`src/rtl/rm_pkg.sv`:
```
// rtl/rm_pkg.sv - shared defaults, accumulator width function and sample type for the running-mean path
package rm_pkg;

    localparam int DATA_W_DEF   = 32;
    localparam int WIN_LOG2_DEF = 4;

    // Summing 2^win_log2 samples grows the magnitude by at most win_log2 bits.
    function automatic int acc_w(input int data_w, input int win_log2);
        return data_w + win_log2;
    endfunction

    typedef logic signed [DATA_W_DEF-1:0] sample_t;

endpackage

```
`src/rtl/rm_window_buf.sv`:
```
// rtl/rm_window_buf.sv - N x DATA_W circular sample buffer, combinational read of the oldest entry
module rm_window_buf
    import rm_pkg::*;
#(
    parameter int DATA_W   = DATA_W_DEF,
    parameter int WIN_LOG2 = WIN_LOG2_DEF
) (
    input  logic              clk,
    input  logic              rst,
    input  logic              wr_en,
    input  logic [DATA_W-1:0] wr_data,
    output logic [DATA_W-1:0] rd_data
);

    localparam int N = 1 << WIN_LOG2;

    logic [DATA_W-1:0]   mem [N];
    logic [WIN_LOG2-1:0] wptr;

    // The slot about to be overwritten holds the oldest sample in the window.
    assign rd_data = mem[wptr];

    always_ff @(posedge clk) begin
        if (rst) begin
            for (int i = 0; i < N; i++) begin
                mem[i] <= '0;
            end
            wptr <= '0;
        end else if (wr_en) begin
            mem[wptr] <= wr_data;
            wptr      <= wptr + WIN_LOG2'(1);
        end
    end

endmodule

```
`src/rtl/running_mean_gen.sv`:
```
// rtl/running_mean_gen.sv - sliding-window mean of the samples preceding each input; option RUNNING_MEAN_PRIMED_GATE_EN
module running_mean_gen
    import rm_pkg::*;
#(
    parameter int DATA_W   = DATA_W_DEF,
    parameter int WIN_LOG2 = WIN_LOG2_DEF
) (
    input  logic                     clk,
    input  logic                     rst,
    input  logic                     in_valid,
    input  logic signed [DATA_W-1:0] in_data,
    output logic                     out_valid,
    output logic signed [DATA_W-1:0] out_sample,
    output logic signed [DATA_W-1:0] out_mean,
    output logic                     primed
);

    localparam int ACC_W = acc_w(DATA_W, WIN_LOG2);
    localparam logic [WIN_LOG2:0] FULL = {1'b1, {WIN_LOG2{1'b0}}};

    logic signed [ACC_W-1:0] acc;
    logic signed [ACC_W-1:0] acc_next;
    logic signed [ACC_W-1:0] in_ext;
    logic signed [ACC_W-1:0] old_ext;
    logic [DATA_W-1:0]       old_data;
    logic [WIN_LOG2:0]       fill;
    logic [WIN_LOG2:0]       fill_inc;
    logic                    primed_next;

    rm_window_buf #(
        .DATA_W   (DATA_W),
        .WIN_LOG2 (WIN_LOG2)
    ) u_window_buf (
        .clk     (clk),
        .rst     (rst),
        .wr_en   (in_valid),
        .wr_data (in_data),
        .rd_data (old_data)
    );

    always_comb begin
        in_ext      = ACC_W'(in_data);
        old_ext     = ACC_W'($signed(old_data));
        acc_next    = acc + in_ext - old_ext;
        fill_inc    = fill + (WIN_LOG2 + 1)'(1);
        primed_next = primed | (fill_inc >= FULL);
    end

    always_ff @(posedge clk) begin
        if (rst) begin
            acc        <= '0;
            fill       <= '0;
            out_valid  <= 1'b0;
            out_sample <= '0;
            out_mean   <= '0;
            primed     <= 1'b0;
        end else if (in_valid) begin
            out_sample <= in_data;
            // Mean uses the pre-update sum so the new sample never biases its own reference.
            out_mean   <= DATA_W'(acc >>> WIN_LOG2);
            acc        <= acc_next;
            fill       <= (fill == FULL) ? fill : fill_inc;
            primed     <= primed_next;
`ifdef RUNNING_MEAN_PRIMED_GATE_EN
            out_valid  <= primed_next;
`else
            out_valid  <= 1'b1;
`endif
        end else begin
            out_valid  <= 1'b0;
        end
    end

endmodule

```
`config.mk`:
```
export PLATFORM = asap7
export DESIGN_NAME = running_mean_gen
export DESIGN_NICKNAME = d
export VERILOG_FILES = /design/src/rtl/rm_pkg.sv /design/src/rtl/rm_window_buf.sv /design/src/rtl/running_mean_gen.sv
export SDC_FILE = /design/constraint.sdc
export NUM_CORES = 1
export LEC_CHECK = 0
export BUFFER_PORTS_ARGS = -buffer_cell BUFx2_ASAP7_75t_R
export CAP_MARGIN = 10
export CORE_ASPECT_RATIO = 1.1
export CORE_UTILIZATION = 30
export CORNER = BC
export CTS_BUF_LIST = BUFx4_ASAP7_75t_R BUFx8_ASAP7_75t_R BUFx16f_ASAP7_75t_R
export DETAILED_ROUTE_END_ITERATION = 10
export PLACE_DENSITY_LB_ADDON = 0.08
export SLEW_MARGIN = 5
export SYNTH_ARGS = -nofsm -noshare
export SYNTH_HDL_FRONTEND = slang
export SYNTH_SLANG_ARGS = --single-unit
export TNS_END_PERCENT = 1
```
`constraint.sdc`:
```
# times in ps, capacitances in fF
create_clock -name clk -period 484 [get_ports clk]
set_input_delay 48.4 -clock clk [delete_from_list [all_inputs] [get_ports clk]]
set_output_delay 48.4 -clock clk [all_outputs]
set_load 1 [all_outputs]
```
# Word level (Yosys, flattened, before mapping)
# Memories as Yosys holds them, arrays and structs flattened. A register that Yosys moved wholly into a read port is not among the register bits.
# Cells that the tools add are included.
[classes]
n_mux = 10
bitwise = 2
shifts = 0
multipliers = 0
reduce_logical = 2
order_cmp = 1
div = 0
eq_ne = 1
addsub = 4
[op_table]
columns = ["op", "n"]
rows = [
  ["$add A36 B32 Y36", 1],
  ["$sub A36 B32 Y36", 1],
  ["$mux W32", 1],
  ["$reduce_or A32 Y1", 1],
  ["$mux W4", 3],
  ["$mux W1", 6],
  ["$add A5 B1 Y5 const B", 1],
  ["$eq A5 B5 Y1 const B", 1],
  ["$ge A5 B5 Y1 const B", 1],
  ["$add A4 B1 Y4 const B", 1],
  ["$reduce_and A2 Y1", 1],
  ["$not A1 Y1", 1],
  ["$or A1 B1 Y1", 1],
]
[word_totals]
ram_bits = 512
register_bits = 111
mem_count = 1
word_cells = 28
out_inout_bits = 66
latch_bits = 0
rom_bits = 0
[mem_list]
columns = ["memory", "words", "width", "rd", "rd_ports_with_merged_regs", "write_ports", "line_no", "source"]
rows = [
  ["u_window_buf.mem", 16, 32, 1, 1, 16, "rm_window_buf.sv:17", "logic [DATA_W-1:0] mem [N];"],
]

# Longest topological paths before layout
# Gate-level depths: netlist of run 1.
[depth]
depth_word = 5
depth_mapped = 22
mapped_depth_nobuf = 18

# Hierarchy
# From an unflattened synthesis of run 1, not the netlist that was laid out.
[hier_totals]
cells_unflattened = 3561
hier_area_um2 = 472.640
[by_module_without_submodules]
columns = ["mod", "cells_per_inst", "area_each_um2", "n_inst"]
rows = [
  ["rm_window_buf", 2759, 369.690, 1],
  ["running_mean_gen", 802, 102.949, 1],
]

# Worst setup path after synthesis of run 1
# No wires, ideal clock.
[synth_path]
kind = "reg-to-reg"
startpoint = "reg (tool-made name)"
endpoint = "reg acc[30]"
slack_ps = -33.0
synth_period_minus_slack_ps = 517.0
required_ps = 473.9
path_stages_with_launch = 21
n_path_buf = 4
setup_time_ps = 10.1
arrival_time_ps = 506.9
path_cell_list = "DFFHQNx1 -> BUFx6f -> BUFx2 -> BUFx2 -> BUFx2 -> NAND2x1 -> OA211x2 -> OR3x1 -> OA21x2 -> AO21x1 -> FAx1 -> OA211x2 -> AO21x1 -> AO221x1 -> AO32x1 -> AO21x1 -> NOR2x1 -> OA21x2 -> OA21x2 -> XNOR2x2 -> OA211x2"
[synth_lines]
columns = ["item", "line_no", "source"]
rows = [
  ["end signal, assigned", "running_mean_gen.sv:61", "acc <= acc_next;"],
  ["end, declared", "running_mean_gen.sv:21", "logic signed [ACC_W-1:0] acc;"],
]

==> results of run 1 <==
## flip-flops by register name, summed over array words and instances, names as in the netlist, named ones only
register and cells:
u_window_buf.mem 512, acc 36, out_mean 32, out_sample 32, fill 5, u_window_buf.wptr 4
out_valid 1, primed 1
## cell families after synthesis
family	count (synthesis)	share of synthesized area
AO/OA/AOI/OAI	1458	0.332
XOR/XNOR	66	0.0224
adder cells (fa/ha/maj)	44	0.0176
buffers and inverters	872	0.103
flip-flops	627	0.386
AND/OR/NAND/NOR	744	0.139
## critical path: stages (launching register included)
cell,delay [ps]
DFFHQNx3_ASAP7_75t_R,55
BUFx6f_ASAP7_75t_R,20
BUFx6f_ASAP7_75t_R,16
BUFx6f_ASAP7_75t_R,22
OA211x2_ASAP7_75t_R,28
OR3x1_ASAP7_75t_R,20
AND3x1_ASAP7_75t_R,13
AO21x2_ASAP7_75t_R,24
FAx1_ASAP7_75t_R,45
BUFx3_ASAP7_75t_R,20
XOR2x2_ASAP7_75t_R,27
AND2x2_ASAP7_75t_R,17
NAND2x1_ASAP7_75t_R,9
OR3x1_ASAP7_75t_R,21
OR4x1_ASAP7_75t_R,35
AND3x4_ASAP7_75t_R,27
OA21x2_ASAP7_75t_R,20
OR5x1_ASAP7_75t_R,34
OAI21x1_ASAP7_75t_R,7
## report_power, final
group	leakage [nW]	internal (mW)	switching [mW]	total (mW)
clock network	14.4	0.829	0.737	1.57
logic	244	1.64	1.23	2.87
registers	103	2.11	0.119	2.23
total	361	4.58	2.09	6.67
## metal layers
| metal | track usage | up-vias | part of all wire |
|---|---|---|---|
| M1 | - | 13000 | - |
| M2 | 0.217 | 19600 | 0.43 |
| M3 | 0.191 | 1139 | 0.50 |
| M4 | 0.0147 | 106 | 0.051 |
| M5 | 0.0111 | 2 | 0.015 |
| M6 | 0 | 0 | 0 |
| M7 | 0 | - | 0 |
## final timing paths
check                             end  cells past startpoint
min           u_window_buf.mem[3][22]                      2
max reg2reg                   acc[35]                     18
min reg2reg  u_window_buf.mem[15][22]                      2
max                           acc[35]                     18
## final cells by class
type | count | area (um2)
Tap cell | 383 | 11.2
Sequential cell | 627 | 183
Timing Repair Buffer | 388 | 39.2
Multi-Input combinational cell | 2312 | 243
Clock buffer | 54 | 14.3
Fill cell | 7385 | 1050
Clock inverter | 8 | 0.525
Inverter | 517 | 22.7
## cell usage after synthesis (all sizes together), types with 2 or more instances
| library cell | n | area (um2) |
|---|---|---|
| AND2 | 54 | 4.72 |
| AND3 | 53 | 4.64 |
| AND4 | 3 | 0.306 |
| AND5 | 2 | 0.233 |
| AO21 | 281 | 24.6 |
| AO22 | 35 | 4.59 |
| AO221 | 6 | 0.875 |
| AO32 | 98 | 11.4 |
| AOI21 | 14 | 1.63 |
| AOI211 | 5 | 0.875 |
| BUF | 355 | 26.1 |
| DFFHQN | 627 | 183 |
| FA | 35 | 7.14 |
| INV | 517 | 22.6 |
| MAJ | 9 | 1.18 |
| NAND2 | 335 | 29.3 |
| NAND3 | 2 | 0.321 |
| NOR2 | 45 | 3.94 |
| NOR3 | 3 | 0.481 |
| OA21 | 402 | 41.0 |
| OA211 | 347 | 40.5 |
| OAI21 | 268 | 31.3 |
| OR2 | 7 | 0.612 |
| OR3 | 233 | 20.4 |
| OR4 | 6 | 0.612 |
| XNOR2 | 24 | 3.86 |
| XOR2 | 42 | 6.74 |
## through the flow
stage               total power, mW  worst slack (ps)
floorplan                      4.32            0.0454
global placement               5.04             -24.9
detailed placement             5.03             -26.0
CTS                            6.67            -0.853
global route                   6.89             -13.1
finish                         6.67             -2.44
## what timing repair did
item | in CTS | in global routing
setup buffers | 32 | 12
pin swaps | 40 | 41
hold endpoints to repair | 53 | 0
resized for setup | 39 | 27
hold buffers | 8 | 0
setup endpoints to repair | 15 | 15
cloned | 3 | 2
==> results.sh, run 1 <==
export IMPL_critPathLaunchType="flop"
export IMPL_average_wire_length_per_cell_after_detail_routing_um=3.15
export IMPL_detail_route_first_pass_iterations=4
export IMPL_drt_drc_violations_left=0
export IMPL_first_global_vias=29500
export IMPL_cts_max_path_buffers=3
export IMPL_maxCapViolations=0
export IMPL_setup_ws_ps=-2.44
export IMPL_finalWeightedCongestion=0.572
export IMPL_min_delay_start="in_data[22]"
export IMPL_post_route_cells_drive_above_1_share=0.352
export IMPL_power_density_nw_per_um2=13000
export IMPL_post_dp_hpwl_um=8420
export IMPL_yosys_warnings=1
export IMPL_globalRouteTotalUtil=0.0899
export IMPL_final_hold_worst_slack_ps=8.36
export IMPL_total_i_o_pin_count=101
export IMPL_grt_pass1_wl_um=19000
export IMPL_n_antenna_cell=0
export IMPL_drv_slew=0
export IMPL_std_cell_rows=153
export IMPL_route_vias_total=33900
export IMPL_worstSetupEndpointType="flop"
export IMPL_fin_nets=3953
export IMPL_critical_path_peak_fanout=14
export IMPL_critPathArrivalTime_ps=549
export IMPL_vdd_ir_drop_worst_mv=7.85
export IMPL_area_growth_pct=8.50
export IMPL_grt_setup_unrepaired="yes"
export IMPL_tns_ps=-2.54
export IMPL_cts_root_buffer_cell="BUFx8_ASAP7_75t_R"
export IMPL_ys_seq_elements=627
export IMPL_first_iter_violations=790
export IMPL_tightestPinTransition_ps=255
export IMPL_yosysUniqueCellTypes=34
export IMPL_timing_hold_worst_class="in2reg"
export IMPL_async_reset_ff_frac=0
export IMPL_wl_m3_um=6780
export IMPL_post_route_cell_area_um2=514
export IMPL_synth_ff_type="DFFHQNx1_ASAP7_75t_R"
export IMPL_mostFrequentLayoutCell="DFFHQNx1_ASAP7_75t_R"
export IMPL_syn_avg_cell_area_um2=0.124
export IMPL_m4_length_um=687
export IMPL_insertion_delay_ps=78
export IMPL_floorplan_initialDensity=0.303
export IMPL_clock_skew_final_ps=8.10
export IMPL_drt_vias_per_instance=7.91
export IMPL_worst_r2r_setup_slack_ps=-2
export IMPL_violations="negative setup slack"
export IMPL_dieArea_um2=1740
export IMPL_max_slew_margin_rel=0.203
export IMPL_clock_sinks=627
export IMPL_wl_m2_um=5830
export IMPL_die_x_um=39.9
export IMPL_clk_pin_slew_ps=17
export IMPL_synthesis_area_um2=473
export IMPL_final_cells=4289
export IMPL_cts_tree="done"
export IMPL_fin_crit_sh=1.01
export IMPL_crit_path_time_final_ps=486
export IMPL_required_ps=547
export IMPL_core_area_um2=1560
export IMPL_grt_max_degree=132
export IMPL_numPortBuffers=100
export IMPL_cts_htree_levels=2
export IMPL_tritoncts_num_buffers=37
export IMPL_antenna_violating_nets_post_route=0
export IMPL_detailed_place_area_um2=490
export IMPL_leakage_power_nw=361
export IMPL_detail_route_wirelength_um=13500
export IMPL_proportion_of_synthesized_chip_area_in_sequential_cells=0.386
export IMPL_chipHeight_um=43.7
export IMPL_utilization=0.329
export IMPL_placed_cells_incl_taps=4169
export IMPL_outcome="complete, but fails checks"
export IMPL_worstSetupPathType="reg2reg"
export IMPL_setup_viols_final=2
export IMPL_postSynthNetCount=3881
export IMPL_final_cell_mix="DFFHQNx1_ASAP7_75t_R, INVx1_ASAP7_75t_R, OA21x2_ASAP7_75t_R"
export IMPL_total_congestion_overflow=0
export IMPL_hold_viol_final=0
export IMPL_netlist_instances=3811
export IMPL_max_freq_mhz=2060
Note: power is estimated with default switching activity, not from simulation.
==> run 2, diff against run 1 <==
--- a/config.mk
+++ b/config.mk
@@ -5,7 +5,7 @@
 export SDC_FILE = /design/constraint.sdc
 export NUM_CORES = 1
 export LEC_CHECK = 0
-export BUFFER_PORTS_ARGS = -buffer_cell BUFx2_ASAP7_75t_R
+export BUFFER_PORTS_ARGS = -buffer_cell BUFx4_ASAP7_75t_R
 export CAP_MARGIN = 10
 export CORE_ASPECT_RATIO = 1.1
 export CORE_UTILIZATION = 30
==> run 2 against run 1 <==
  * Via count decreased by 0.11%
  * Clock power about the same
  * Utilization rose by 0.055 points
  * Hold slack improved by 3.2 ps
  * Global-route usage down 0.076 points
  * Flip-flop and latch count is the same
  * Non-clock buffer count fell by 12
  * Clock-buffer cell count down 4
  * Largest power group unchanged
  * Critical path depth decreased by 1
  * The run still ends with negative setup slack unresolved
==> results.sh, run 2 (synthesis results as in run 1) <==
export IMPL_required_ps=548
export IMPL_detail_route_first_pass_iterations=5
export IMPL_max_freq_mhz=2050
export IMPL_numPortBuffers=100
export IMPL_detailed_place_area_um2=491
export IMPL_dieArea_um2=1740
export IMPL_worst_r2r_setup_slack_ps=-5
export IMPL_worstSetupEndpointType="flop"
export IMPL_tns_ps=-5.51
export IMPL_fin_nets=3941
export IMPL_die_x_um=39.9
export IMPL_drt_vias_per_instance=7.92
export IMPL_final_hold_worst_slack_ps=11.6
export IMPL_critical_path_peak_fanout=45
export IMPL_drt_drc_violations_left=0
export IMPL_floorplan_initialDensity=0.303
export IMPL_power_density_nw_per_um2=12900
export IMPL_post_dp_hpwl_um=8350
export IMPL_pre_cts_slack_ps=-27.2
export IMPL_leakage_power_nw=361
export IMPL_chipHeight_um=43.7
export IMPL_final_cell_mix="DFFHQNx1_ASAP7_75t_R, INVx1_ASAP7_75t_R, OA21x2_ASAP7_75t_R"
export IMPL_grt_setup_unrepaired="yes"
export IMPL_route_vias_total=33900
export IMPL_n_antenna_cell=0
export IMPL_area_growth_pct=8.69
export IMPL_cts_tree="done"
export IMPL_grt_pass1_wl_um=18900
export IMPL_clock_sinks=627
export IMPL_maxCapViolations=0
export IMPL_globalRouteTotalUtil=0.0892
export IMPL_core_area_um2=1560
export IMPL_crit_path_time_final_ps=489
export IMPL_drv_slew=0
export IMPL_total_congestion_overflow=0
export IMPL_tritoncts_num_buffers=37
export IMPL_antenna_violating_nets_post_route=0
export IMPL_final_cells=4279
export IMPL_placed_cells_incl_taps=4151
export IMPL_first_iter_violations=773
export IMPL_critPathLaunchType="flop"
export IMPL_insertion_delay_ps=77
export IMPL_worstSetupPathType="reg2reg"
export IMPL_finalWeightedCongestion=0.557
export IMPL_clock_skew_final_ps=8.01
export IMPL_top_register="u_window_buf.mem"
export IMPL_total_i_o_pin_count=101
export IMPL_vdd_ir_drop_worst_mv=7.66
export IMPL_fillCellCount=7352
export IMPL_grt_max_degree=118
export IMPL_utilization=0.329
export IMPL_top_regs="u_window_buf.mem x512, acc x36"
export IMPL_average_wire_length_per_cell_after_detail_routing_um=3.13
export IMPL_hold_viol_final=0
export IMPL_min_delay_start="in_data[13]"
export IMPL_reg2reg_depth=17
export IMPL_outcome="complete, but fails checks"
export IMPL_setup_ws_ps=-4.93
export IMPL_violations="negative setup slack"
export IMPL_largest_register_ff_count=512
export IMPL_min_path_cells=2
export IMPL_clk_pin_slew_ps=14
export IMPL_setup_viols_final=3
export IMPL_cts_root_buffer_cell="BUFx8_ASAP7_75t_R"
export IMPL_worst_hold_endpoint="u_window_buf.mem[0][13]"
export IMPL_post_route_cells_drive_above_1_share=0.350
export IMPL_rr_endpoint="acc[35]"
export IMPL_post_route_cell_area_um2=514
export IMPL_timing_hold_worst_class="in2reg"
export IMPL_max_slew_margin_rel=0.0331
export IMPL_tightestPinTransition_ps=309
export IMPL_cts_htree_levels=2
export IMPL_fin_crit_sh=1.01
export IMPL_mostFrequentLayoutCell="DFFHQNx1_ASAP7_75t_R"
export IMPL_cts_max_path_buffers=3
export IMPL_critPathArrivalTime_ps=553
export IMPL_power_mw=6.64
export IMPL_detail_route_wirelength_um=13400
export IMPL_first_global_vias=29200
export IMPL_std_cell_rows=153
-- run 2: how the worst max path moves through the flow --
stage | startpoint | to | slack [ps]
detailed placement | flop | acc[35] | -27
global route | flop | acc[35] | -12
finish | flop | acc[35] | -5
global placement | flop | acc[35] | -23
CTS | flop | acc[30] | 0.02
floorplan | flop | acc[30] | 0.05
-- run 2: repair_timing --
action	CTS	global route
hold buffers	21	0
gates cloned	0	5
gates resized for setup	27	44
setup buffers	24	15
hold endpoints to repair	277	0
pin swaps	25	45
endpoints found under the setup margin	13	20
-- run 2: cell type report --
class                      count  area, um2  area share
sequential                   627        183       0.356
inverter                     517       22.7      0.0442
clock inverter                14       1.25     0.00244
timing repair buffer         376       40.1      0.0780
multi-input combinational   2312        243       0.472
tap                          383       11.2      0.0217
clock buffer                  50       13.6      0.0264
-- run 2: report_power, final --
group	internal (mW)	total (mW)	switching, mW
Combinational	1.64	2.86	1.22
Clock	0.796	1.55	0.752
Sequential	2.11	2.23	0.118
Total	4.55	6.64	2.09
-- run 2: critical path: stages (launching register included) --
cell and delay (ps):
DFFHQNx3_ASAP7_75t_R 56, BUFx12f_ASAP7_75t_R 19, BUFx24_ASAP7_75t_R 23, OA211x2_ASAP7_75t_R 35
OR3x1_ASAP7_75t_R 21, AND3x1_ASAP7_75t_R 12, AO21x1_ASAP7_75t_R 20, FAx1_ASAP7_75t_R 41
BUFx3_ASAP7_75t_R 19, XOR2x2_ASAP7_75t_R 25, AND2x2_ASAP7_75t_R 18, NAND2x1_ASAP7_75t_R 10
OR3x1_ASAP7_75t_R 21, OR4x1_ASAP7_75t_R 32, AND3x4_ASAP7_75t_R 29, OA21x2_ASAP7_75t_R 20
OR5x1_ASAP7_75t_R 35, OAI21x1_ASAP7_75t_R 7
-- run 2: layer usage --
layer	track usage	vias to the layer above	wire length [um]
M4	0.0131	114	611
M2	0.221	19700	5950
M6	0	0	0
M7	0	-	0
M1	-	13000	-
M3	0.187	1036	6680
M5	0.00953	2	166
==> run 3, diff against run 2 <==
--- a/config.mk
+++ b/config.mk
@@ -7,12 +7,11 @@
 export LEC_CHECK = 0
 export BUFFER_PORTS_ARGS = -buffer_cell BUFx4_ASAP7_75t_R
 export CAP_MARGIN = 10
-export CORE_ASPECT_RATIO = 1.1
+export CORE_ASPECT_RATIO = 0.75
 export CORE_UTILIZATION = 30
 export CORNER = BC
-export CTS_BUF_LIST = BUFx4_ASAP7_75t_R BUFx8_ASAP7_75t_R BUFx16f_ASAP7_75t_R
 export DETAILED_ROUTE_END_ITERATION = 10
-export PLACE_DENSITY_LB_ADDON = 0.08
+export PLACE_DENSITY_LB_ADDON = 0.05
 export SLEW_MARGIN = 5
 export SYNTH_ARGS = -nofsm -noshare
 export SYNTH_HDL_FRONTEND = slang
==> run 3 against run 2 <==
  * The run still ends with negative setup slack unresolved
  * Maximum frequency shrank 0.19%
  * Die area is essentially flat
  * Flip-flop and latch count is the same
  * Clock skew shrank 0.13 ps
  * First-iteration DRC count shrank 16%
  * Worst setup slack lost 0.95 ps
  * Cell area grew 1.4%
  * Critical endpoint unchanged
  * Largest power group unchanged
==> results.sh, run 3 (synthesis results as in run 1) <==
export IMPL_outcome="complete, but fails checks"
export IMPL_violations="negative setup slack"
export IMPL_rr_endpoint="acc[35]"
export IMPL_area_growth_pct=10.2
export IMPL_vdd_ir_drop_worst_mv=5.53
export IMPL_tightestPinTransition_ps=255
export IMPL_maxCapViolations=0
export IMPL_path_depth=19
export IMPL_power_density_nw_per_um2=13700
export IMPL_drv_slew=0
export IMPL_internal_power_mw=4.98
export IMPL_min_path_cells=2
export IMPL_largest_register_ff_count=512
export IMPL_detail_route_first_pass_iterations=4
export IMPL_dieArea_um2=1740
export IMPL_worstSetupPathType="reg2reg"
export IMPL_total_i_o_pin_count=101
export IMPL_first_iter_violations=650
export IMPL_placed_cells_incl_taps=4145
export IMPL_post_dp_hpwl_um=9070
export IMPL_worst_path_max_delay_cell="DFFHQNx3_ASAP7_75t_R"
export IMPL_setup_viols_final=3
export IMPL_timing_critical_path_cells="BUFx12f > BUFx6f > BUFx10 > OA211x2 > OR3x1 > AND3x1 > AO21x2 > FAx1 > BUFx3 > OA211x2 > AO21x1 > AO21x2 > BUFx3 > AO21x1 > AND3x1 > NOR2x1 > NOR3x1 > OR5x1 > OAI21x1"
export IMPL_std_cell_rows=127
export IMPL_min_delay_start="in_data[15]"
export IMPL_required_ps=540
export IMPL_cts_max_path_buffers=3
export IMPL_final_cell_mix="DFFHQNx1_ASAP7_75t_R, INVx1_ASAP7_75t_R, OA21x2_ASAP7_75t_R"
export IMPL_critical_path_max_stage_delay_ps=64
export IMPL_top_register="u_window_buf.mem"
export IMPL_timing_critical_path_buf_inv=5
export IMPL_drt_drc_violations_left=0
export IMPL_floorplan_initialDensity=0.301
export IMPL_grt_max_degree=145
export IMPL_crit_path_time_final_ps=490
export IMPL_average_wire_length_per_cell_after_detail_routing_um=3.36
export IMPL_cts_htree_levels=2
export IMPL_final_cells=4255
export IMPL_power_switching_mw=2.15
export IMPL_core_area_um2=1570
export IMPL_chipHeight_um=36.4
export IMPL_register_area_um2=183
export IMPL_setup_ws_ps=-5.88
export IMPL_total_congestion_overflow=0
export IMPL_critical_path_peak_fanout=29
export IMPL_leakage_power_nw=371
export IMPL_timing_hold_worst_class="in2reg"
export IMPL_detail_route_wirelength_um=14300
export IMPL_finalWeightedCongestion=0.550
export IMPL_max_freq_mhz=2040
export IMPL_multiInputGateArea_um2=243
export IMPL_seqPwrFrac=0.312
export IMPL_clock_sinks=627
export IMPL_antenna_violating_nets_post_route=0
export IMPL_fin_crit_sh=1.01
export IMPL_cts_root_buffer_cell="BUFx16f_ASAP7_75t_R"
export IMPL_clock_skew_final_ps=7.88
export IMPL_grt_pass1_wl_um=20100
export IMPL_fillCellCount=7415
export IMPL_reg2reg_depth=19
export IMPL_worstSetupEndpointType="flop"
export IMPL_tritoncts_num_buffers=37
export IMPL_drt_vias_per_instance=8.13
export IMPL_post_route_cells_drive_above_1_share=0.359
export IMPL_max_slew_margin_rel=0.204
export IMPL_critPathLaunchType="flop"
export IMPL_top_regs="u_window_buf.mem x512, acc x36"
export IMPL_capture_point_of_the_worst_path="acc[35]"
export IMPL_first_global_vias=30200
export IMPL_critPathArrivalTime_ps=546
export IMPL_insertion_delay_ps=70
export IMPL_sw_frac_of_total=0.302
export IMPL_numPortBuffers=100
export IMPL_die_x_um=47.9
export IMPL_pre_cts_slack_ps=-25.2
export IMPL_globalRouteTotalUtil=0.0962
export IMPL_route_vias_total=34600
export IMPL_hold_viol_final=0
export IMPL_cts_tree="done"
export IMPL_comb_power_share=0.411
export IMPL_power_mw=7.14
export IMPL_clockPowerShare=0.277
export IMPL_worst_r2r_setup_slack_ps=-6
export IMPL_grt_setup_unrepaired="yes"
export IMPL_critical_path_top_delay_family="compound AO/OA/AOI/OAI gates"
export IMPL_clk_pin_slew_ps=14
export IMPL_mostFrequentLayoutCell="DFFHQNx1_ASAP7_75t_R"
export IMPL_fin_nets=3982
export IMPL_n_antenna_cell=0
## run 3: cell count changes in the layout (fill, tap and decap cells not counted), sizes merged
| cell | delta |
|---|---|
| INV | -11 |
| BUF | +52 |
## run 3: per-stage QoR
stage | area [um2] | utilization | TNS (ps) | hold slack [ps]
floorplan | 475 | - | 0 | 44.0
global placement | 495 | 0.315 | -172 | 45.2
detailed placement | 495 | 0.315 | -188 | 44.9
CTS | 521 | 0.332 | -9.39 | 0.558
global route | 521 | 0.332 | -180 | 4.56
finish | 521 | 0.332 | -9.01 | 13.2
## run 3: worst reg2reg max path, stage delays in order (launching register included)
cell                  delay, ps
DFFHQNx3_ASAP7_75t_R         64
BUFx12f_ASAP7_75t_R          22
BUFx6f_ASAP7_75t_R           16
BUFx10_ASAP7_75t_R           19
OA211x2_ASAP7_75t_R          36
OR3x1_ASAP7_75t_R            20
AND3x1_ASAP7_75t_R           13
AO21x2_ASAP7_75t_R           20
FAx1_ASAP7_75t_R             52
BUFx3_ASAP7_75t_R            22
OA211x2_ASAP7_75t_R          27
AO21x1_ASAP7_75t_R           19
AO21x2_ASAP7_75t_R           22
BUFx3_ASAP7_75t_R            16
AO21x1_ASAP7_75t_R           17
AND3x1_ASAP7_75t_R           15
NOR2x1_ASAP7_75t_R           18
NOR3x1_ASAP7_75t_R           17
OR5x1_ASAP7_75t_R            36
OAI21x1_ASAP7_75t_R           7
## run 3: worst min-delay path by stage
stage,end,slack [ps]
3_3_place_gp,u_window_buf.mem[15][13],45
5_1_grt,u_window_buf.mem[1][15],5
4_1_cts,u_window_buf.mem[1][15],0.6
3_5_place_dp,u_window_buf.mem[15][8],45
6_report,u_window_buf.mem[1][15],13
2_1_floorplan,u_window_buf.mem[15][10],44
## run 3: what timing repair did
item	CTS	global route
hold buffers	7	0
setup buffers	34	3
setup endpoints to repair	18	20
hold endpoints to repair	48	0
resized for setup	44	14
pin swaps	34	24
gates cloned	2	0
## run 3: power groups by stage
stage	clock [mW]	combinational (mW)	sequential, mW
after floorplan	0	2.05	2.28
after global placement	0	2.84	2.30
after detailed placement	0	2.82	2.30
after CTS	2.00	2.93	2.23
after global routing	2.06	3.07	2.23
final	1.98	2.94	2.23
## run 3: per-layer routing
metal	GRT usage	vias to the layer above	wire length (um)
M1	-	13100	-
M2	0.259	20200	6970
M3	0.182	1160	6440
M4	0.0166	159	701
M5	0.0106	0	200
M6	0	0	0
M7	0	-	0
## run 3: layout make-up
class	count	area share
Multi-Input combinational cell	2312	0.466
Sequential cell	627	0.351
Timing Repair Buffer	417	0.0829
Inverter	517	0.0436
Clock buffer	61	0.0382
Tap cell	318	0.0178
Clock inverter	3	0.00101
